The PDK used here is ASAP7 with modified .lib files: the timing, capacitance and power values were changed, while the .lef, .gds and wire RC files are unchanged. All results below are for the modified .lib, and differ from what the original PDK gives.

File: config.mk
export PLATFORM = asap7
export DESIGN_NAME = nios2_system_nios2_system_oci_dct_packer
export DESIGN_NICKNAME = d
export VERILOG_FILES = /design/src/rtl/nios2_oci_dct_pkg.sv /design/src/rtl/nios2_oci_dct_frame_reg.sv /design/src/rtl/nios2_system_nios2_system_oci_dct_packer.sv
export SDC_FILE = /design/constraint.sdc
export NUM_CORES = 1
export LEC_CHECK = 0
export ABC_CLOCK_PERIOD_IN_PS = 600
export BUFFER_PORTS_ARGS = -buffer_cell BUFx3_ASAP7_75t_R
export CAP_MARGIN = 10
export CORE_UTILIZATION = 30
export CORNER = TC
export DETAILED_ROUTE_END_ITERATION = 7
export MAX_ROUTING_LAYER = M5
export PLACE_DENSITY_LB_ADDON = 0.2
export SETUP_SLACK_MARGIN = 30.0
export SYNTH_ARGS = -nofsm -noshare
export SYNTH_HDL_FRONTEND = slang
export SYNTH_SLANG_ARGS = --single-unit
export TC_NLDM_LIB_FILES = /design/modified/asap7sc7p5t_AO_RVT_TT_nldm_211120.lib /design/modified/asap7sc7p5t_INVBUF_RVT_TT_nldm_220122.lib /design/modified/asap7sc7p5t_OA_RVT_TT_nldm_211120.lib /design/modified/asap7sc7p5t_SIMPLE_RVT_TT_nldm_211120.lib /design/modified/asap7sc7p5t_SEQ_RVT_TT_nldm_220123.lib
File: constraint.sdc
# times in ps, capacitances in fF
create_clock -name clk -period 600 [get_ports clk]
set_clock_uncertainty 10 [all_clocks]
set_input_delay 60 -clock clk [delete_from_list [all_inputs] [get_ports clk]]
set_output_delay 60 -clock clk [all_outputs]
set_load 1 [all_outputs]
File: src/rtl/nios2_oci_dct_pkg.sv
// Shared definitions for the OCI direct/conditional branch-trace packer.
package nios2_oci_dct_pkg;

  localparam int DCT_ENTRIES = 15;
  localparam int DCT_W       = 30;
  localparam int DCT_CNT_W   = 4;
  localparam int FRAME_W     = 35;

  // Branch-trace codes; 00 carries no information and is never stored.
  localparam logic [1:0] BR_RSVD      = 2'b00;
  localparam logic [1:0] BR_TAKEN     = 2'b01;
  localparam logic [1:0] BR_NOT_TAKEN = 2'b10;
  localparam logic [1:0] BR_INDIRECT  = 2'b11;

  // PACK: collecting. FULL: 15 entries waiting on the slot. DRAIN: partial
  // frame requested, waiting on the slot.
  typedef enum logic [1:0] {
    ST_PACK  = 2'd0,
    ST_FULL  = 2'd1,
    ST_DRAIN = 2'd2
  } dct_st_e;

  typedef struct packed {
    logic                 lost;
    logic [DCT_CNT_W-1:0] cnt;
    logic [DCT_W-1:0]     entries;
  } dct_frame_t;

endpackage

File: src/rtl/nios2_oci_dct_frame_reg.sv
// Single-entry valid/ready output register: load, hold while stalled, clear on take.
module nios2_oci_dct_frame_reg
  import nios2_oci_dct_pkg::*;
#(
  parameter int W = FRAME_W
) (
  input  logic         clk,
  input  logic         rst_n,
  input  logic         load,
  input  logic [W-1:0] din,
  input  logic         ready,
  output logic         valid,
  output logic [W-1:0] data,
  output logic         free
);

  assign free = !valid | ready;

  // Load wins over the clear so back-to-back frames keep valid high.
  always_ff @(posedge clk or negedge rst_n) begin
    if (!rst_n) begin
      valid <= 1'b0;
      data  <= '0;
    end else if (load) begin
      valid <= 1'b1;
      data  <= din;
    end else if (ready) begin
      valid <= 1'b0;
    end
  end

endmodule

File: src/rtl/nios2_system_nios2_system_oci_dct_packer.sv
// Packs 2-bit branch-trace codes into 15-entry frames; never stalls the CPU.
module nios2_system_nios2_system_oci_dct_packer
  import nios2_oci_dct_pkg::*;
(
  input  logic                 clk,
  input  logic                 reset_n,
  input  logic                 trc_on,
  input  logic                 br_valid,
  input  logic [1:0]           br_code,
  input  logic                 flush_req,
  input  logic                 frame_ready,
  output logic [DCT_W-1:0]     dct_buffer,
  output logic [DCT_CNT_W-1:0] dct_count,
  output logic                 frame_valid,
  output logic [FRAME_W-1:0]   frame_data,
  output logic                 lost_any
);

  dct_st_e              st;
  logic                 lost_pend;
  logic                 trc_prev;
  logic                 slot_free;
  logic                 accept, cnt_full, cnt_nz, trc_fall, flush_hit;
  logic                 emit, drop;
  logic [DCT_W-1:0]     buf_nxt;
  logic [DCT_CNT_W-1:0] cnt_nxt;
  logic                 lost_nxt;
  dct_frame_t           frame_in;

  assign accept    = trc_on & br_valid & (br_code != BR_RSVD);
  assign cnt_full  = dct_count == DCT_CNT_W'(DCT_ENTRIES);
  assign cnt_nz    = dct_count != '0;
  assign trc_fall  = trc_prev & !trc_on;
  // A latched flush is represented by the DRAIN state itself.
  assign flush_hit = flush_req | trc_fall | (st == ST_DRAIN);
  assign emit      = (cnt_full | (cnt_nz & flush_hit)) & slot_free;
  assign drop      = accept & cnt_full & !slot_free;
  assign frame_in  = {lost_pend, dct_count, dct_buffer};

  // Next buffer/count: emit empties first, so a same-cycle accept opens the fresh frame.
  always_comb begin
    buf_nxt  = dct_buffer;
    cnt_nxt  = dct_count;
    lost_nxt = lost_pend;
    if (emit) begin
      buf_nxt  = '0;
      cnt_nxt  = '0;
      lost_nxt = 1'b0;
    end
    if (accept && (emit || !cnt_full)) begin
      buf_nxt = {buf_nxt[DCT_W-3:0], br_code};
      cnt_nxt = cnt_nxt + DCT_CNT_W'(1);
    end
    if (drop) lost_nxt = 1'b1;
  end

  // Packing datapath and loss flags.
  always_ff @(posedge clk or negedge reset_n) begin
    if (!reset_n) begin
      dct_buffer <= '0;
      dct_count  <= '0;
      lost_pend  <= 1'b0;
      lost_any   <= 1'b0;
      trc_prev   <= 1'b0;
    end else begin
      dct_buffer <= buf_nxt;
      dct_count  <= cnt_nxt;
      lost_pend  <= lost_nxt;
      lost_any   <= lost_any | drop;
      trc_prev   <= trc_on;
    end
  end

  // Slot-wait state: FULL outranks DRAIN since a full buffer emits regardless.
  always_ff @(posedge clk or negedge reset_n) begin
    if (!reset_n) begin
      st <= ST_PACK;
    end else if (emit) begin
      st <= ST_PACK;
    end else if (cnt_nxt == DCT_CNT_W'(DCT_ENTRIES) && !slot_free) begin
      st <= ST_FULL;
    end else if (st == ST_DRAIN || ((flush_req || trc_fall) && cnt_nz)) begin
      st <= ST_DRAIN;
    end else begin
      st <= ST_PACK;
    end
  end

  nios2_oci_dct_frame_reg #(.W(FRAME_W)) u_frame (
    .clk   (clk),
    .rst_n (reset_n),
    .load  (emit),
    .din   (frame_in),
    .ready (frame_ready),
    .valid (frame_valid),
    .data  (frame_data),
    .free  (slot_free)
  );

endmodule

File: asap7_excerpts/config.mk
# Excerpt of asap7/config.mk
# The design's config.mk overrides what is set with ?=.
export DONT_USE_CELLS          = *x1p*_ASAP7* *xp*_ASAP7*
export DONT_USE_CELLS          += SDF* ICG*
export IO_PLACER_H             ?= M4
export IO_PLACER_V             ?= M5
export MIN_ROUTING_LAYER       ?= M2
export MIN_CLK_ROUTING_LAYER   ?= M4
export MAX_ROUTING_LAYER       ?= M7
File: asap7_excerpts/tech.lef
# Excerpt of asap7/lef/asap7_tech_1x_201209.lef
LAYER M2
  TYPE ROUTING ;
  DIRECTION HORIZONTAL ;
  WIDTH 0.018 ;
  PITCH 0.045 0.036 ;
END M2
LAYER M3
  TYPE ROUTING ;
  DIRECTION VERTICAL ;
  PITCH 0.036 ;
  WIDTH 0.018 ;
END M3
LAYER M4
  TYPE ROUTING ;
  DIRECTION HORIZONTAL ;
  PITCH 0.048 ;
  WIDTH 0.024 ;
END M4
LAYER M5
  TYPE ROUTING ;
  DIRECTION VERTICAL ;
  PITCH 0.048 ;
  WIDTH 0.024 ;
END M5
LAYER M6
  TYPE ROUTING ;
  DIRECTION HORIZONTAL ;
  PITCH 0.064 ;
  WIDTH 0.032 ;
END M6
LAYER M7
  TYPE ROUTING ;
  DIRECTION VERTICAL ;
  PITCH 0.064 ;
  WIDTH 0.032 ;
  TYPE ROUTING ;
  DIRECTION VERTICAL ;
END M7
# Excerpt of asap7/lef/asap7sc7p5t_28_R_1x_220121a.lef
SITE asap7sc7p5t
  CLASS CORE ;
  SIZE 0.054 BY 0.270 ;
END asap7sc7p5t
File: asap7_excerpts/setRC.tcl
# Excerpt of asap7/setRC.tcl
# Resistance in kohm and capacitance in fF, per um of wire. Final timing uses extracted values instead.
set_layer_rc -layer M2 -resistance 4.62311E-02 -capacitance 1.84542E-01
set_layer_rc -layer M3 -resistance 3.63251E-02 -capacitance 1.53955E-01
set_layer_rc -layer M4 -resistance 2.03083E-02 -capacitance 1.89434E-01
set_layer_rc -layer M5 -resistance 1.93005E-02 -capacitance 1.71593E-01
set_layer_rc -layer M6 -resistance 1.18619E-02 -capacitance 1.76146E-01
set_layer_rc -layer M7 -resistance 1.25311E-02 -capacitance 1.47030E-01
set_wire_rc -signal -resistance 3.23151E-02 -capacitance 1.73323E-01
set_wire_rc -clock -resistance 5.13971E-02 -capacitance 1.44549E-01
File: asap7_excerpts/modified/cells.lib
/* modified .lib (not the original values) */
/* An excerpt, not the whole library; the values are the modified ones that the flow read. It holds,
   for a selection of cell families, the type with the most instances after synthesis of run 1. Some
   cells of the worst setup path after layout of run 1 are included. Delay tables are given for some
   arcs of that path, cut to the rows and columns near its slews and loads. Where several tables fit
   an arc's edges, the slowest sets its delay; tables that set no delay on this path are left out.
   Further tables are examples, with their first few index points only. All files have the units and
   conditions of the first. Everything else is left out. */
/* /design/modified/asap7sc7p5t_AO_RVT_TT_nldm_211120.lib (modified) */
library (asap7sc7p5t_AO_RVT_TT_nldm_211120) {
  delay_model : table_lookup;
  capacitive_load_unit (1,ff);
  leakage_power_unit : "1pW";
  time_unit : "1ps";
  voltage_unit : "1V";
  nom_voltage : 0.7;
  lu_table_template (delay_template_7x7_x1) {
    variable_1 : input_net_transition;
    variable_2 : total_output_net_capacitance;
  }
  cell (AO21x1_ASAP7_75t_R) {
    area : 0.08748;
    leakage_power () {
      value : 131.04;
    }
    pin (Y) {
      direction : output;
      function : "(A1 * A2) + (B)";
      max_capacitance : 46.08;
    }
    pin (A1) {
      direction : input;
      capacitance : 0.428139;
    }
    pin (A2) {
      direction : input;
      capacitance : 0.438915;
    }
    pin (B) {
      direction : input;
      capacitance : 0.439467;
    }
  }
  cell (AO32x1_ASAP7_75t_R) {
    area : 0.11664;
    pin (Y) {
      direction : output;
      function : "(A1 * A2 * A3) + (B1 * B2)";
      max_capacitance : 46.08;
      timing () {
        related_pin : "B1";
        timing_sense : positive_unate;
        timing_type : combinational;
        when : "(A1 * A2 * !A3 * B2)";
        cell_rise (delay_template_7x7_x1) {
          index_1 ("5, 10, 20");
          index_2 ("0.72, 1.44");
          values ( \
            "39.6979, 46.5864", \
            "42.4517, 49.3374", \
            "47.8375, 54.6638" \
          );
        }
      }
    }
    pin (A1) {
      direction : input;
      capacitance : 0.386847;
    }
    pin (A2) {
      direction : input;
      capacitance : 0.320991;
    }
    pin (A3) {
      direction : input;
      capacitance : 0.358302;
    }
    pin (B1) {
      direction : input;
      capacitance : 0.341149;
    }
    pin (B2) {
      direction : input;
      capacitance : 0.308872;
    }
  }
}
/* /design/modified/asap7sc7p5t_INVBUF_RVT_TT_nldm_220122.lib (modified) */
library (asap7sc7p5t_INVBUF_RVT_TT_nldm_211120) {
  lu_table_template (delay_template_7x7_x1) {
    variable_1 : input_net_transition;
    variable_2 : total_output_net_capacitance;
  }
  power_lut_template (power_template_7x7_x1) {
    variable_1 : input_transition_time;
    variable_2 : total_output_net_capacitance;
  }
  cell (BUFx2_ASAP7_75t_R) {
    area : 0.0729;
    leakage_power () {
      value : 69.5773;
    }
    pin (Y) {
      direction : output;
      function : "A";
      max_capacitance : 92.16;
      timing () {
        related_pin : "A";
        timing_sense : positive_unate;
        timing_type : combinational;
        cell_rise (delay_template_7x7_x1) {
          index_1 ("5, 10");
          index_2 ("1.44, 2.88");
          values ( \
            "18.6816, 22.3392", \
            "20.6426, 24.2234" \
          );
        }
      }
      internal_power () {
        related_pin : "A";
        rise_power (power_template_7x7_x1) {
          index_1 ("5, 10");
          index_2 ("1.44, 2.88");
          values ( \
            "0.213765, 0.223988", \
            "0.209282, 0.218656" \
          );
        }
      }
    }
    pin (A) {
      direction : input;
      capacitance : 0.544965;
    }
  }
  cell (INVx1_ASAP7_75t_R) {
    area : 0.04374;
    leakage_power () {
      value : 26.6026;
    }
    pin (Y) {
      direction : output;
      function : "!A";
      max_capacitance : 46.08;
      timing () {
        related_pin : "A";
        timing_sense : negative_unate;
        timing_type : combinational;
        cell_rise (delay_template_7x7_x1) {
          index_1 ("5, 10");
          index_2 ("0.72, 1.44");
          values ( \
            "13.4689, 19.1904", \
            "16.9638, 22.651" \
          );
        }
      }
    }
    pin (A) {
      direction : input;
      capacitance : 0.458747;
    }
  }
}
/* /design/modified/asap7sc7p5t_OA_RVT_TT_nldm_211120.lib (modified) */
library (asap7sc7p5t_OA_RVT_TT_nldm_211120) {
  lu_table_template (delay_template_7x7_x1) {
    variable_1 : input_net_transition;
    variable_2 : total_output_net_capacitance;
  }
  power_lut_template (power_template_7x7_x1) {
    variable_1 : input_transition_time;
    variable_2 : total_output_net_capacitance;
  }
  cell (OA21x2_ASAP7_75t_R) {
    area : 0.10206;
    leakage_power () {
      value : 199.161;
    }
    pin (Y) {
      direction : output;
      function : "(A1 * B) + (A2 * B)";
      max_capacitance : 92.16;
      timing () {
        related_pin : "A1";
        timing_sense : positive_unate;
        timing_type : combinational;
        cell_rise (delay_template_7x7_x1) {
          index_1 ("5, 10");
          index_2 ("1.44, 2.88, 5.76");
          values ( \
            "21.8763, 25.7012, 32.3399", \
            "23.4537, 27.276, 33.9065" \
          );
        }
      }
      internal_power () {
        related_pin : "B";
        when : "(!A1 * A2)";
        rise_power (power_template_7x7_x1) {
          index_1 ("5, 10");
          index_2 ("1.44, 2.88, 5.76");
          values ( \
            "0.190512, 0.199718, 0.209059", \
            "0.18645, 0.195379, 0.204958" \
          );
        }
      }
    }
    pin (A1) {
      direction : input;
      capacitance : 0.388279;
    }
    pin (A2) {
      direction : input;
      capacitance : 0.409424;
    }
    pin (B) {
      direction : input;
      capacitance : 0.400858;
    }
  }
}
/* /design/modified/asap7sc7p5t_SIMPLE_RVT_TT_nldm_211120.lib (modified) */
library (asap7sc7p5t_SIMPLE_RVT_TT_nldm_211120) {
  lu_table_template (delay_template_7x7_x1) {
    variable_1 : input_net_transition;
    variable_2 : total_output_net_capacitance;
  }
  cell (AND2x2_ASAP7_75t_R) {
    area : 0.08748;
    leakage_power () {
      value : 133.31;
    }
    pin (Y) {
      direction : output;
      function : "(A * B)";
      max_capacitance : 92.16;
      timing () {
        related_pin : "B";
        timing_sense : positive_unate;
        timing_type : combinational;
        cell_rise (delay_template_7x7_x1) {
          index_1 ("80, 160, 320");
          index_2 ("1.44, 2.88");
          values ( \
            "39.1586, 43.1983", \
            "48.8164, 53.0784", \
            "60.5246, 65.3807" \
          );
        }
      }
    }
    pin (A) {
      direction : input;
      capacitance : 0.449493;
    }
    pin (B) {
      direction : input;
      capacitance : 0.489479;
    }
  }
  cell (NAND2x1_ASAP7_75t_R) {
    area : 0.08748;
    leakage_power () {
      value : 77.5502;
    }
    pin (Y) {
      direction : output;
      function : "(!A) + (!B)";
      max_capacitance : 46.08;
    }
    pin (A) {
      direction : input;
      capacitance : 0.861459;
    }
    pin (B) {
      direction : input;
      capacitance : 0.861588;
    }
  }
  cell (NAND2x2_ASAP7_75t_R) {
    area : 0.1458;
    pin (Y) {
      direction : output;
      function : "(!A) + (!B)";
      max_capacitance : 92.16;
      timing () {
        related_pin : "A";
        timing_sense : negative_unate;
        timing_type : combinational;
        cell_rise (delay_template_7x7_x1) {
          index_1 ("20, 40, 80");
          index_2 ("5.76, 11.52, 23.04");
          values ( \
            "44.1646, 64.8855, 106.187", \
            "57.755, 78.6938, 119.454", \
            "78.9233, 104.971, 147.109" \
          );
        }
      }
    }
    pin (A) {
      direction : input;
      capacitance : 1.67218;
    }
    pin (B) {
      direction : input;
      capacitance : 1.77438;
    }
  }
  cell (NOR2x1_ASAP7_75t_R) {
    area : 0.08748;
    leakage_power () {
      value : 74.6771;
    }
    pin (Y) {
      direction : output;
      function : "(!A * !B)";
      max_capacitance : 46.08;
      timing () {
        related_pin : "A";
        timing_sense : negative_unate;
        timing_type : combinational;
        cell_rise (delay_template_7x7_x1) {
          index_1 ("5, 10");
          index_2 ("0.72, 1.44, 2.88");
          values ( \
            "12.7247, 16.5714, 24.1493", \
            "14.7862, 18.6633, 26.2806" \
          );
        }
      }
    }
    pin (A) {
      direction : input;
      capacitance : 0.931265;
    }
    pin (B) {
      direction : input;
      capacitance : 0.945977;
    }
  }
  cell (OR2x2_ASAP7_75t_R) {
    area : 0.08748;
    leakage_power () {
      value : 123.153;
    }
    pin (Y) {
      direction : output;
      function : "(A) + (B)";
      max_capacitance : 92.16;
    }
    pin (A) {
      direction : input;
      capacitance : 0.430709;
    }
    pin (B) {
      direction : input;
      capacitance : 0.442649;
    }
  }
  cell (OR3x2_ASAP7_75t_R) {
    area : 0.10206;
    pin (Y) {
      direction : output;
      function : "(A) + (B) + (C)";
      max_capacitance : 92.16;
      timing () {
        related_pin : "C";
        timing_sense : positive_unate;
        timing_type : combinational;
        cell_fall (delay_template_7x7_x1) {
          index_1 ("20, 40");
          index_2 ("11.52, 23.04");
          values ( \
            "80.4497, 106.938", \
            "85.5504, 112.046" \
          );
        }
      }
    }
    pin (A) {
      direction : input;
      capacitance : 0.502741;
    }
    pin (B) {
      direction : input;
      capacitance : 0.468445;
    }
    pin (C) {
      direction : input;
      capacitance : 0.4934;
    }
  }
  cell (OR4x1_ASAP7_75t_R) {
    area : 0.10206;
    pin (Y) {
      direction : output;
      function : "(A) + (B) + (C) + (D)";
      max_capacitance : 46.08;
      timing () {
        related_pin : "C";
        timing_sense : positive_unate;
        timing_type : combinational;
        cell_fall (delay_template_7x7_x1) {
          index_1 ("40, 80, 160, 320");
          index_2 ("1.44, 2.88, 5.76");
          values ( \
            "62.9462, 71.761, 86.532", \
            "71.2336, 80.3925, 95.5132", \
            "83.4177, 92.9845, 108.495", \
            "103.709, 113.947, 130.093" \
          );
        }
      }
    }
    pin (A) {
      direction : input;
      capacitance : 0.506749;
    }
    pin (B) {
      direction : input;
      capacitance : 0.469077;
    }
    pin (C) {
      direction : input;
      capacitance : 0.46561;
    }
    pin (D) {
      direction : input;
      capacitance : 0.482147;
    }
  }
  cell (TIEHIx1_ASAP7_75t_R) {
    area : 0.04374;
    leakage_power () {
      value : 0.543636;
    }
    pin (H) {
      direction : output;
      function : "1";
    }
  }
}
/* /design/modified/asap7sc7p5t_SEQ_RVT_TT_nldm_220123.lib (modified) */
library (asap7sc7p5t_SEQ_RVT_TT_nldm_220123) {
  lu_table_template (delay_template_7x7) {
    variable_1 : input_net_transition;
    variable_2 : total_output_net_capacitance;
  }
  power_lut_template (passive_power_template_7x1) {
    variable_1 : input_transition_time;
  }
  cell (DFFASRHQNx1_ASAP7_75t_R) {
    area : 0.37908;
    leakage_power () {
      value : 225.073;
    }
    pin (QN) {
      direction : output;
      function : "IQN";
      max_capacitance : 46.08;
      timing () {
        related_pin : "CLK";
        timing_sense : non_unate;
        timing_type : rising_edge;
        cell_fall (delay_template_7x7) {
          index_1 ("20, 40");
          index_2 ("2.88, 5.76");
          values ( \
            "120.751, 143.182", \
            "130.216, 152.654" \
          );
        }
      }
    }
    pin (CLK) {
      direction : input;
      capacitance : 0.421238;
      internal_power () {
        when : "(!D * !RESETN * !SETN * !QN)";
        rise_power (passive_power_template_7x1) {
          index_1 ("5, 10");
          values ( \
            "0.205601, 0.203363" \
          );
        }
      }
    }
    pin (D) {
      direction : input;
      capacitance : 0.511128;
    }
    pin (RESETN) {
      direction : input;
      capacitance : 0.673209;
    }
    pin (SETN) {
      direction : input;
      capacitance : 0.9823;
    }
    ff (IQN,IQNN) {
      clear : "!SETN";
      clocked_on : "CLK";
      next_state : "!D";
      preset : "!RESETN";
    }
  }
}
The following results are with the modified .lib, not the original.
; ---- Use of the excerpt's cells after synthesis of run 1
[synth_cells_by_type]
columns = lib_cell, n, total_area_um2
row1 = DFFASRHQNx1, 75, 28.431
row2 = INVx1, 75, 3.280
row3 = BUFx2, 61, 4.447
row4 = OA21x2, 38, 3.878
row5 = NAND2x1, 37, 3.237
row6 = AO21x1, 29, 2.537
row7 = AND2x2, 5, 0.437
row8 = NOR2x1, 3, 0.262
row9 = OR2x2, 3, 0.262
row10 = AO32x1, 2, 0.233
row11 = OR4x1, 2, 0.204
row12 = NAND2x2, 1, 0.146
row13 = OR3x2, 1, 0.102
row14 = TIEHIx1, 1, 0.044
row15 = other types (13), 69, 7.596
row16 = total, 402, 55.098

; ---- Slew, load and delay along the final worst setup path of run 1
; Loads are pin plus wire capacitance. Wire resistance can move a delay away from a plain table lookup.
[layout_launch]
kind = flip-flop to flip-flop
launch_clk_at_ps = 69.9
[layout_arcs]
columns = lib_cell, arc, edges, input_wire_delay_ps, input_slew_ps, fanout, load_fF, cell_delay_ps
row1 = DFFASRHQNx1, CLK->QN, rise->fall, 0.0, 23.7, 7, 4.44, 134.5
row2 = OR4x1, C->Y, fall->fall, 0.3, 84.0, 5, 2.52, 78.6
row3 = OR3x2, C->Y, fall->fall, 0.2, 38.0, 19, 11.91, 83.7
row4 = NAND2x2, A->Y, fall->rise, 4.5, 73.0, 16, 7.90, 84.3
row5 = AND2x2, B->Y, rise->rise, 1.0, 103.7, 1, 0.44, 39.2
row6 = AO32x1, B1->Y, rise->rise, 0.0, 11.6, 1, 0.74, 43.5
[layout_capture]
arrival_time_ps = 539.7
required_time_ps = 629.2
setup_slack_ps = 89.5

The following results are with the modified .lib, not the original.
==> results of run 1 <==
## synth_stat cells (all sizes together)
| cell | instances |
|---|---|
| AO32 | 2 |
| OA22 | 1 |
| NAND2 | 38 |
| OR3 | 3 |
| BUF | 86 |
| OR4 | 2 |
| OAI21 | 2 |
| OAI22 | 1 |
| OA211 | 31 |
| NOR2 | 3 |
| AND4 | 2 |
| AND2 | 5 |
| TIEHI | 1 |
| AOI211 | 2 |
| INV | 75 |
| OA21 | 38 |
| OA31 | 1 |
| DFFASRHQN | 75 |
| AND3 | 1 |
| AO21 | 29 |
| NOR3 | 1 |
| OR2 | 3 |
## routing by layer
metal  vias up  share of wire  wire (um)  global-route usage
M6           0              0          0                   -
M7           -              0          0                   -
M2        1956           0.42        438              0.1314
M5           0          0.056         59             0.03107
M4          60          0.071         75             0.01633
M3         178           0.45        475             0.09581
M1        1304              -          -                   -
## worst max path at each step
stage | start | endpoint
floorplan | dct_count[2]$_DFF_PN0_ | dct_buffer[10]$_DFF_PN0_
global placement | dct_count[2]$_DFF_PN0_ | dct_buffer[0]$_DFF_PN0_
detailed placement | dct_count[2]$_DFF_PN0_ | dct_buffer[1]$_DFF_PN0_
CTS | dct_count[2]$_DFF_PN0_ | dct_buffer[0]$_DFF_PN0_
global route | dct_count[2]$_DFF_PN0_ | dct_buffer[0]$_DFF_PN0_
finish | dct_count[2]$_DFF_PN0_ | dct_buffer[0]$_DFF_PN0_
## worst max-delay path, stage by stage (launching register included)
cell	delay [ps]
DFFASRHQNx1_ASAP7_75t_R	134
OR4x1_ASAP7_75t_R	79
OR3x2_ASAP7_75t_R	84
NAND2x2_ASAP7_75t_R	84
AND2x2_ASAP7_75t_R	39
AO32x1_ASAP7_75t_R	44
## through the flow
stage / power [mW] / cell area (um2)
2_1_floorplan: 0.5948 / 58.33
3_3_place_gp: 0.6095 / 61.76
3_5_place_dp: 0.6112 / 61.76
4_1_cts: 0.7235 / 63.79
5_1_grt: 0.7514 / 63.86
6_report: 0.7147 / 63.86
## layout make-up
class,instances,area (um2),area share
sequential,75,28.43,0.4452
timing repair buffer,87,7.552,0.1183
tie,75,3.281,0.05137
tap,98,2.858,0.04475
clock buffer,13,1.677,0.02626
inverter,75,3.281,0.05137
multi-input combinational,165,16.65,0.2607
clock inverter,3,0.1312,0.002055
## layout by cell type, fill, tap and decap left out
cell type	netlist	routed
AND2x2_ASAP7_75t_R	5	5
AND3x1_ASAP7_75t_R	1	1
AND4x1_ASAP7_75t_R	1	1
AND4x2_ASAP7_75t_R	1	1
AO21x1_ASAP7_75t_R	29	29
AO32x1_ASAP7_75t_R	2	2
AOI211x1_ASAP7_75t_R	2	2
BUFx10_ASAP7_75t_R	0	2
BUFx2_ASAP7_75t_R	61	4
BUFx3_ASAP7_75t_R	24	83
BUFx4_ASAP7_75t_R	0	9
BUFx8_ASAP7_75t_R	0	2
DFFASRHQNx1_ASAP7_75t_R	75	75
INVx1_ASAP7_75t_R	75	78
NAND2x1_ASAP7_75t_R	37	37
NAND2x2_ASAP7_75t_R	1	1
NOR2x1_ASAP7_75t_R	3	3
NOR3x1_ASAP7_75t_R	1	1
OA211x2_ASAP7_75t_R	31	31
OA21x2_ASAP7_75t_R	38	38
OA22x2_ASAP7_75t_R	1	1
OA31x2_ASAP7_75t_R	1	1
OAI21x1_ASAP7_75t_R	2	2
OAI22x1_ASAP7_75t_R	1	1
OR2x2_ASAP7_75t_R	3	3
OR3x1_ASAP7_75t_R	2	2
OR3x2_ASAP7_75t_R	1	1
OR4x1_ASAP7_75t_R	2	2
TIEHIx1_ASAP7_75t_R	1	75
## sequential cells by signal, summed over array words and instances, names as in the netlist
name and cells:
dct_count 4, lost_any 1, dct_buffer 30, trc_prev 1, st 2, u_frame.data 35
u_frame.valid 1, lost_pend 1
## where the power goes
part	switching [mW]	leakage (nW)	internal, mW
registers	0.0268	9.99	0.182
logic	0.158	21.1	0.236
clock network	0.0470	1.14	0.0644
total	0.232	32.3	0.482
## cell families after synthesis
kind of cell | after synthesis | share of synthesized area
DFF | 75 | 0.5160
other | 1 | 0.0007939
buffers and inverters | 161 | 0.1810
AOI/OAI and AO/OA | 107 | 0.2061
and+or+nand+nor | 58 | 0.09606
==> impl_metrics.json, run 1 <==
{
  "vdd.ir_drop.worst_mv": 1.826,
  "synth.top_cells.by_area": "DFFASRHQNx1_ASAP7_75t_R (52%), BUFx2_ASAP7_75t_R (8.1%), OA21x2_ASAP7_75t_R (7.0%)",
  "overflow": 0,
  "cts_tree": "done",
  "critical_path_launch_point_type": "flop",
  "worst-setup-path-type": "flop to flop",
  "cts.root.buffer_cell": "BUFx4_ASAP7_75t_R",
  "clk_transition_reported_paths_ps": 24,
  "floorplan.die.width_um": 15.55,
  "pre_cts_ws_ps": 93.95,
  "cap_violations": 0,
  "power.static_leakage_nw": 32.27,
  "antennaDiodeCount": 0,
  "gp_congestion": 0.5432,
  "numPortBuffers": 78,
  "num_vias": 3498,
  "rr_endpoint": "dct_buffer[0]$_DFF_PN0_",
  "ys_ff_latch": 75,
  "post-route-period-util": 0.8508,
  "num_rows": 49,
  "count_of_hold_buffers_inserted_by_post_cts_repair": 3,
  "grt_use_total": 0.07193,
  "grt_pass1_vias": 3185,
  "cts-buffers-inserted": 9,
  "die_h_um": 15.55,
  "ys_seq_area_frac": 0.5160,
  "yosysTopAreaCell": "DFFASRHQNx1_ASAP7_75t_R",
  "rsz0062_at_grt": "false",
  "worst_pin_slew_ps": 231.9,
  "antenna_violating_nets_post_route": 0,
  "cts.sink_count": 75,
  "timing_limited_maximum_frequency_mhz": 1959,
  "drt-pass1-iter-count": 3,
  "end_kind": "flop",
  "setup_ws_ps": 89.52,
  "clockBufferDepth": 2,
  "ff2ff_setup_slack_ps": 90,
  "combined_area_of_all_synthesized_cells_um2": 55.10,
  "initialDrtViolationCount": 105,
  "filler_cell_count": 883,
  "utilization": 0.3576,
  "drv_slew": 0,
  "signal_arrival_time_at_the_worst_endpoint_ps": 540,
  "die_area_um2": 241.9,
  "floorplan.initialDensity": 0.3085,
  "minimum_period_implied_by_the_final_worst_setup_slack_ps": 510.5,
  "vias_per_instance": 5.919,
  "count_of_nets_after_finishing": 496,
  "syn2layout_area_growth_pct": 15.90,
  "r2r_path_start": "dct_count[2]$_DFF_PN0_",
  "pin_count": 79,
  "htree_num_levels": 3,
  "post_cts_resize_count": 0,
  "fin_setup_tns_ps": 0,
  "totalWireLength_um": 1050,
  "finalHoldViolCount": 0,
  "data_required_time_at_the_worst_endpoint_ps": 629,
  "postCtsSetupRepairBufs": 0,
  "global_route_wire_length_before_repair_um": 1675,
  "hpwlAfterDp_um": 747.4,
  "synthCells": 402,
  "insertion_delay_ps": 70,
  "hp-class": "input pin to asynchronous set/reset pin",
  "post_synth_num_cell_types": 27,
  "reg2regPathDepth": 5,
  "detail_route.wl_per_cell_um": 1.777,
  "placed_cells": 571,
  "max_slew_margin": 0.2753,
  "drc": 0,
  "syn_area_per_cell_um2": 0.1371,
  "core_footprint_um2": 178.6,
  "status": "finished, final reports clean",
  "power.density_nw_per_um2": 11190,
  "synth.top_cell.area_share": 0.5160,
  "worstPathMaxFanout": 19,
  "hold_ws_ps": 5.494,
  "layoutNonFillerInstCount": 591,
  "setup_viol": 0,
  "drive_gt1_frac": 0.3692,
  "yosysWarningCount": 1,
  "grt_start_max_net_pins": 76
}
No activity file was read; power rests on OpenSTA's default activity.
==> inputs of run 2 (changes only) <==
--- a/config.mk
+++ b/config.mk
@@ -5,6 +5,7 @@
 export SDC_FILE = /design/constraint.sdc
 export NUM_CORES = 1
 export LEC_CHECK = 0
+export ABC_AREA = 1
 export ABC_CLOCK_PERIOD_IN_PS = 600
 export BUFFER_PORTS_ARGS = -buffer_cell BUFx3_ASAP7_75t_R
 export CAP_MARGIN = 10
The following results are with the modified .lib, not the original.
==> run 2 against run 1 <==
Power decreased by 19%. Non-clock buffer count down 1. Hold slack got worse by 2.0 ps. Largest cell class unchanged. Combinational power fell by 21%. Sequential power decreased by 20%.
==> impl_metrics.json, run 2 <==
{
  "timing_limited_maximum_frequency_mhz": 1953,
  "r2r_path_start": "dct_count[2]$_DFF_PN0_",
  "syn2layout_area_growth_pct": 25.43,
  "top_cells_by_instance_count_after_synthesis": "AO21x1_ASAP7_75t_R (82), INVx1_ASAP7_75t_R (78), DFFASRHQNx1_ASAP7_75t_R (75), AND3x1_ASAP7_75t_R (44), AND2x2_ASAP7_75t_R (26)",
  "grt_pass1_vias": 3559,
  "status": "finished, final reports clean",
  "cts.sink_count": 75,
  "cts_tree": "done",
  "yosysWarningCount": 1,
  "global_route_wire_length_before_repair_um": 1733,
  "power.static_leakage_nw": 34.89,
  "die_h_um": 15.19,
  "clk_transition_reported_paths_ps": 26,
  "reg2regPathDepth": 8,
  "drv_slew": 0,
  "num_rows": 48,
  "layout.cell_area.non_filler_um2": 65.44,
  "pin_count": 79,
  "synthMostInstantiatedCell": "AO21x1_ASAP7_75t_R",
  "vdd.ir_drop.worst_mv": 1.618,
  "clockBufferDepth": 2,
  "cp-endpoint": "st[1]$_DFF_PN0_",
  "insertion_delay_ps": 70,
  "totalWireLength_um": 1068,
  "syn_area_per_cell_um2": 0.1387,
  "synth.top_cell.area_share": 0.5450,
  "drt-pass1-iter-count": 4,
  "ys_ff_latch": 75,
  "grt_use_total": 0.07724,
  "signal_arrival_time_at_the_worst_endpoint_ps": 537,
  "synthCells": 376,
  "synth.top_cells.by_area": "DFFASRHQNx1_ASAP7_75t_R (54%), AO21x1_ASAP7_75t_R (14%), AND3x1_ASAP7_75t_R (7.4%)",
  "worstPathMaxFanout": 41,
  "final-seq-area_um2": 28.43,
  "overflow": 0,
  "worst-setup-path-type": "flop to flop",
  "post-route-period-util": 0.8533,
  "num_vias": 3621,
  "drive_gt1_frac": 0.2647,
  "ys_seq_area_frac": 0.5450,
  "rr_endpoint": "st[1]$_DFF_PN0_",
  "max_slew_margin": 0.1680,
  "filler_cell_count": 903,
  "multi_input_area_um2": 17.93,
  "fin_setup_tns_ps": 0,
  "setup_viol": 0,
  "data_required_time_at_the_worst_endpoint_ps": 625,
  "floorplan.initialDensity": 0.3068,
  "largest_register_ffs": 35,
  "cap_violations": 0,
  "combined_area_of_all_synthesized_cells_um2": 52.17,
  "worst_pin_slew_ps": 266.2,
  "layout.cells.most_common": "AO21x1_ASAP7_75t_R",
  "vias_per_instance": 5.794,
  "placed_area_um2": 63.47,
  "detail_route.wl_per_cell_um": 1.709,
  "critical_path_launch_point_type": "flop",
  "antennaDiodeCount": 0,
  "antenna_violating_nets_post_route": 0,
  "die_area_um2": 230.6,
  "cts.root.buffer_cell": "BUFx4_ASAP7_75t_R",
  "hpwlAfterDp_um": 701.2,
  "post_synth_num_cell_types": 22,
  "mostFrequentLayoutCells": "AO21x1_ASAP7_75t_R (82), BUFx3_ASAP7_75t_R (81), INVx1_ASAP7_75t_R (78), DFFASRHQNx1_ASAP7_75t_R (75), TIEHIx1_ASAP7_75t_R (75)",
  "ff2ff_setup_slack_ps": 88,
  "htree_num_levels": 3,
  "minimum_period_implied_by_the_final_worst_setup_slack_ps": 512.0,
  "yosysTopAreaCell": "DFFASRHQNx1_ASAP7_75t_R",
  "floorplan.die.width_um": 15.19,
  "gp_congestion": 0.5729,
  "critical_path.startpoint": "dct_count[2]$_DFF_PN0_",
  "power.density_nw_per_um2": 8816,
  "drc": 0,
  "count_of_nets_after_finishing": 532,
  "finalHoldViolCount": 0,
  "synthArstFlopShare": 1.000,
  "cts-buffers-inserted": 9,
  "core_footprint_um2": 170.1,
  "hp-class": "input pin to flop",
  "regMostFlops": "u_frame.data",
  "largestRegisters": "u_frame.data x35, dct_buffer x30, dct_count x4",
  "end_kind": "flop",
  "numPortBuffers": 78,
  "initialDrtViolationCount": 107,
  "ys.flop_type": "DFFASRHQNx1_ASAP7_75t_R",
  "grt_start_max_net_pins": 76,
  "rsz0062_at_grt": "false"
}
-- run 2: how the worst min path moves through the flow --
stage                           from                      end  cells after the start
after floorplan              reset_n  dct_buffer[0]$_DFF_PN0_                      0
after global placement        trc_on       trc_prev$_DFF_PN0_                      1
after detailed placement      trc_on       trc_prev$_DFF_PN0_                      1
after CTS                 br_code[0]  dct_buffer[0]$_DFF_PN0_                      2
after global routing      br_code[1]  dct_buffer[1]$_DFF_PN0_                      2
final                     br_code[1]  dct_buffer[1]$_DFF_PN0_                      2
-- run 2: layout make-up --
type / instances / share of cell area
multi-input cells: 193 / 0.2741
clock inverters: 6 / 0.008467
clock buffers: 10 / 0.01716
inverters: 84 / 0.05793
well taps: 96 / 0.04278
tie cells: 75 / 0.05013
repair buffers: 86 / 0.1150
flip-flops and latches: 75 / 0.4345
-- run 2: kinds of logic after synthesis --
logic type      after synthesis  share of synthesized area
compound gates              102                     0.1842
buf+inv                     107                     0.1104
flops                        75                     0.5450
other cells                   1                  0.0008385
simple gates                 91                     0.1596
-- run 2: what timing repair did --
item	in CTS	in global routing
gates resized for setup	0	0
hold endpoints to repair	76	1
hold buffers	3	1
setup buffers	0	0
-- run 2: layer usage --
metal,wire (um),vias to the layer above,global-route usage
M7,0,-,-
M6,0,0,-
M5,50,0,0.02962
M4,71,51,0.01673
M3,513,164,0.1151
M2,433,2009,0.1300
M1,-,1397,-
-- run 2: critical path, cell delays in order (launching register included) --
cell and delay (ps):
DFFASRHQNx1_ASAP7_75t_R 134, NOR2x1_ASAP7_75t_R 42, NAND2x2_ASAP7_75t_R 26, OAI21x1_ASAP7_75t_R 16
OAI21x1_ASAP7_75t_R 88, INVx2_ASAP7_75t_R 81, NOR2x2_ASAP7_75t_R 28, AND3x1_ASAP7_75t_R 27
AOI21x1_ASAP7_75t_R 21
-- run 2: report_power, final --
group	switching (mW)	internal, mW	total [mW]
clock	0.0526	0.0454	0.0980
combinational	0.158	0.154	0.312
sequential	0.0160	0.151	0.167
-- run 2: stage by stage --
step	hold WS [ps]	total power [mW]	setup slack (ps)	cells	util
floorplan	14.66	0.3826	181.1	450	-
global placement	51.89	0.4833	99.41	605	0.3732
detailed placement	52.33	0.4860	89.86	605	0.3732
CTS	0.4280	0.5848	82.23	624	0.3843
global route	0.2236	0.6086	60.49	625	0.3848
finish	3.486	0.5769	88.00	625	0.3848
==> inputs of run 3 (changes only) <==
--- a/config.mk
+++ b/config.mk
@@ -9,9 +9,11 @@
 export ABC_CLOCK_PERIOD_IN_PS = 600
 export BUFFER_PORTS_ARGS = -buffer_cell BUFx3_ASAP7_75t_R
 export CAP_MARGIN = 10
+export CORE_MARGIN = 2.5
 export CORE_UTILIZATION = 30
 export CORNER = TC
 export DETAILED_ROUTE_END_ITERATION = 7
+export HOLD_SLACK_MARGIN = 6.0
 export MAX_ROUTING_LAYER = M5
 export PLACE_DENSITY_LB_ADDON = 0.2
 export SETUP_SLACK_MARGIN = 30.0
The following results are with the modified .lib, not the original.
==> run 3 against run 2 <==
Count of clock-buffer cells in the layout rose by 1. Non-clock buffer count rose by 4. Final cell count rose by 0.48%. Maximum frequency fell by 3.1%. Clock power fell by 0.4%. Sequential cell count did not move. Combinational power barely moved. Core utilization rose by 0.10 points. Global-route usage fell by 2.2 points. Die area rose by 43%. Register-to-register slack got worse by 17 ps. Via count rose by 0.61%. Critical path type unchanged. Largest cell class unchanged.
==> impl_metrics.json, run 3 (same netlist as run 2, synthesis figures left out) <==
{
  "placed_cells": 606,
  "pwr-share-clk": 0.169,
  "cts.root.buffer_cell": "BUFx4_ASAP7_75t_R",
  "core_footprint_um2": 170.1,
  "hpwlAfterDp_um": 817.5,
  "syn2layout_area_growth_pct": 25.77,
  "numPortBuffers": 78,
  "switching_power_mw": 0.2222,
  "global_route_wire_length_before_repair_um": 1769,
  "htree_num_levels": 3,
  "num_vias": 3643,
  "wl_m4_um": 116,
  "grt_start_max_net_pins": 76,
  "initialDrtViolationCount": 98,
  "die_h_um": 18.19,
  "antennaDiodeCount": 0,
  "floorplan.die.width_um": 18.19,
  "cts-buffers-inserted": 9,
  "worst_pin_slew_ps": 236.7,
  "vdd.ir_drop.worst_mv": 2.653,
  "data_required_time_at_the_worst_endpoint_ps": 634,
  "timing_limited_maximum_frequency_mhz": 1892,
  "drv_slew": 0,
  "largestRegisters": "u_frame.data x35, dct_buffer x30, dct_count x4",
  "layout.cell_area.non_filler_um2": 65.61,
  "rsz0062_at_grt": "false",
  "cts_tree": "done",
  "combinational_cell_fraction_of_total_power": 0.542,
  "detail_route.wl_per_cell_um": 1.831,
  "max_slew_margin": 0.2603,
  "status": "finished, final reports clean",
  "post-route-period-util": 0.8811,
  "drt-pass1-iter-count": 3,
  "cts.sink_count": 75,
  "grt_use_total": 0.05547,
  "cp_top_family": "buffers and inverters",
  "wl_m3_um": 520,
  "clk_transition_reported_paths_ps": 23,
  "finalHoldViolCount": 0,
  "fin_setup_tns_ps": 0,
  "largest_register_ffs": 35,
  "vias_per_instance": 5.801,
  "worst-path-buf-inv": 1,
  "power.density_nw_per_um2": 8806,
  "cp_slowest_stage_delay_ps": 134,
  "overflow": 0,
  "drc": 0,
  "placed_area_um2": 63.55,
  "cap_violations": 0,
  "signal_arrival_time_at_the_worst_endpoint_ps": 563,
  "total_power_mw": 0.5778,
  "totalWireLength_um": 1150,
  "antenna_violating_nets_post_route": 0,
  "end_kind": "flop",
  "num_rows": 48,
  "worst-setup-path-type": "flop to flop",
  "gp_congestion": 0.5488,
  "worstPathMaxFanout": 28,
  "path_cells": "NOR2x2 > NAND2x2 > OAI21x1 > INVx2 > AO21x1 > AND2x2",
  "mostFrequentLayoutCells": "AO21x1_ASAP7_75t_R (82), BUFx3_ASAP7_75t_R (82), INVx1_ASAP7_75t_R (81), DFFASRHQNx1_ASAP7_75t_R (75), TIEHIx1_ASAP7_75t_R (75)",
  "layoutNonFillerInstCount": 628,
  "insertion_delay_ps": 69,
  "seq_power_share": 0.289,
  "top_layer": "M5",
  "hp-class": "input pin to flop",
  "clockBufferDepth": 2,
  "power_switching_share": 0.3845,
  "critical_path_launch_point_type": "flop",
  "route.layer.m2.wl_um": 458,
  "drive_gt1_frac": 0.2632,
  "power.static_leakage_nw": 34.97,
  "die_area_um2": 330.7,
  "count_of_nets_after_finishing": 536,
  "hold_ws_ps": 16.28,
  "postCtsSetupRepairBufs": 0,
  "power.internal_mw": 0.3556,
  "pin_count": 79,
  "critPathSlowestCell": "INVx2_ASAP7_75t_R",
  "floorplan.initialDensity": 0.3068,
  "post_cts_resize_count": 0,
  "minimum_period_implied_by_the_final_worst_setup_slack_ps": 528.6,
  "regMostFlops": "u_frame.data",
  "setup_viol": 0,
  "grt_pass1_vias": 3313
}
==> run 3: metal layers <==
| layer | GRT usage | vias up |
|---|---|---|
| M5 | 0.01855 | 0 |
| M6 | - | 0 |
| M7 | - | - |
| M2 | 0.09000 | 2010 |
| M4 | 0.02247 | 51 |
| M1 | - | 1404 |
| M3 | 0.07865 | 178 |
==> run 3: cell type report <==
type | count | area, um2
Fill cell | 889 | 104.5
Sequential cell | 75 | 28.43
Multi-Input combinational cell | 193 | 17.93
Timing Repair Buffer | 90 | 7.829
Inverter | 84 | 3.791
Tie cell | 75 | 3.281
Tap cell | 96 | 2.799
Clock buffer | 11 | 1.327
Clock inverter | 4 | 0.2187
==> run 3: what timing repair did <==
item / in CTS / in global routing
hold buffers: 6 / 1
setup endpoints to repair: 0 / 0
hold endpoints to repair: 78 / 2
==> run 3: worst paths after layout <==
| path | from | to | slack (ps) | cells after the start |
|---|---|---|---|---|
| worst max register to register | dct_count[1]$_DFF_PN0_ | dct_buffer[24]$_DFF_PN0_ | 71 | 6 |
| worst min-delay path | frame_ready | dct_count[3]$_DFF_PN0_ | 16 | 4 |
| worst max-delay path | dct_count[1]$_DFF_PN0_ | dct_buffer[24]$_DFF_PN0_ | 71 | 6 |
| min in group asynchronous | reset_n | u_frame.data[29]$_DFFE_PN0P_ | 17 | 3 |
| max in group asynchronous | reset_n | u_frame.data[2]$_DFFE_PN0P_ | 493 | 3 |
| worst min register to register | dct_buffer[29]$_DFFE_PN0P_ | dct_buffer[29]$_DFFE_PN0P_ | 77 | 1 |
==> run 3: tightest hold or removal path: cells and delay by family <==
| family | cells | cell delay (ps) |
|---|---|---|
| AO/OA/AOI/OAI | 2 | 27 |
| buffers and inverters | 1 | 16 |
| AND/OR/NAND/NOR | 1 | 19 |
==> run 3: power by group through the flow <==
| stage | logic (mW) | registers (mW) | clock network [mW] |
|---|---|---|---|
| 2_1_floorplan | 0.215 | 0.168 | 0 |
| 3_3_place_gp | 0.317 | 0.170 | 0 |
| 3_5_place_dp | 0.319 | 0.170 | 0 |
| 4_1_cts | 0.321 | 0.167 | 0.0993 |
| 5_1_grt | 0.337 | 0.169 | 0.105 |
| 6_report | 0.313 | 0.167 | 0.0976 |
==> run 3: through the flow <==
step                setup slack, ps  utilization
finish                        71.36       0.3858
global route                  45.45       0.3858
CTS                           71.41       0.3854
detailed placement            78.88       0.3737
global placement              81.96       0.3737
floorplan                     181.1            -
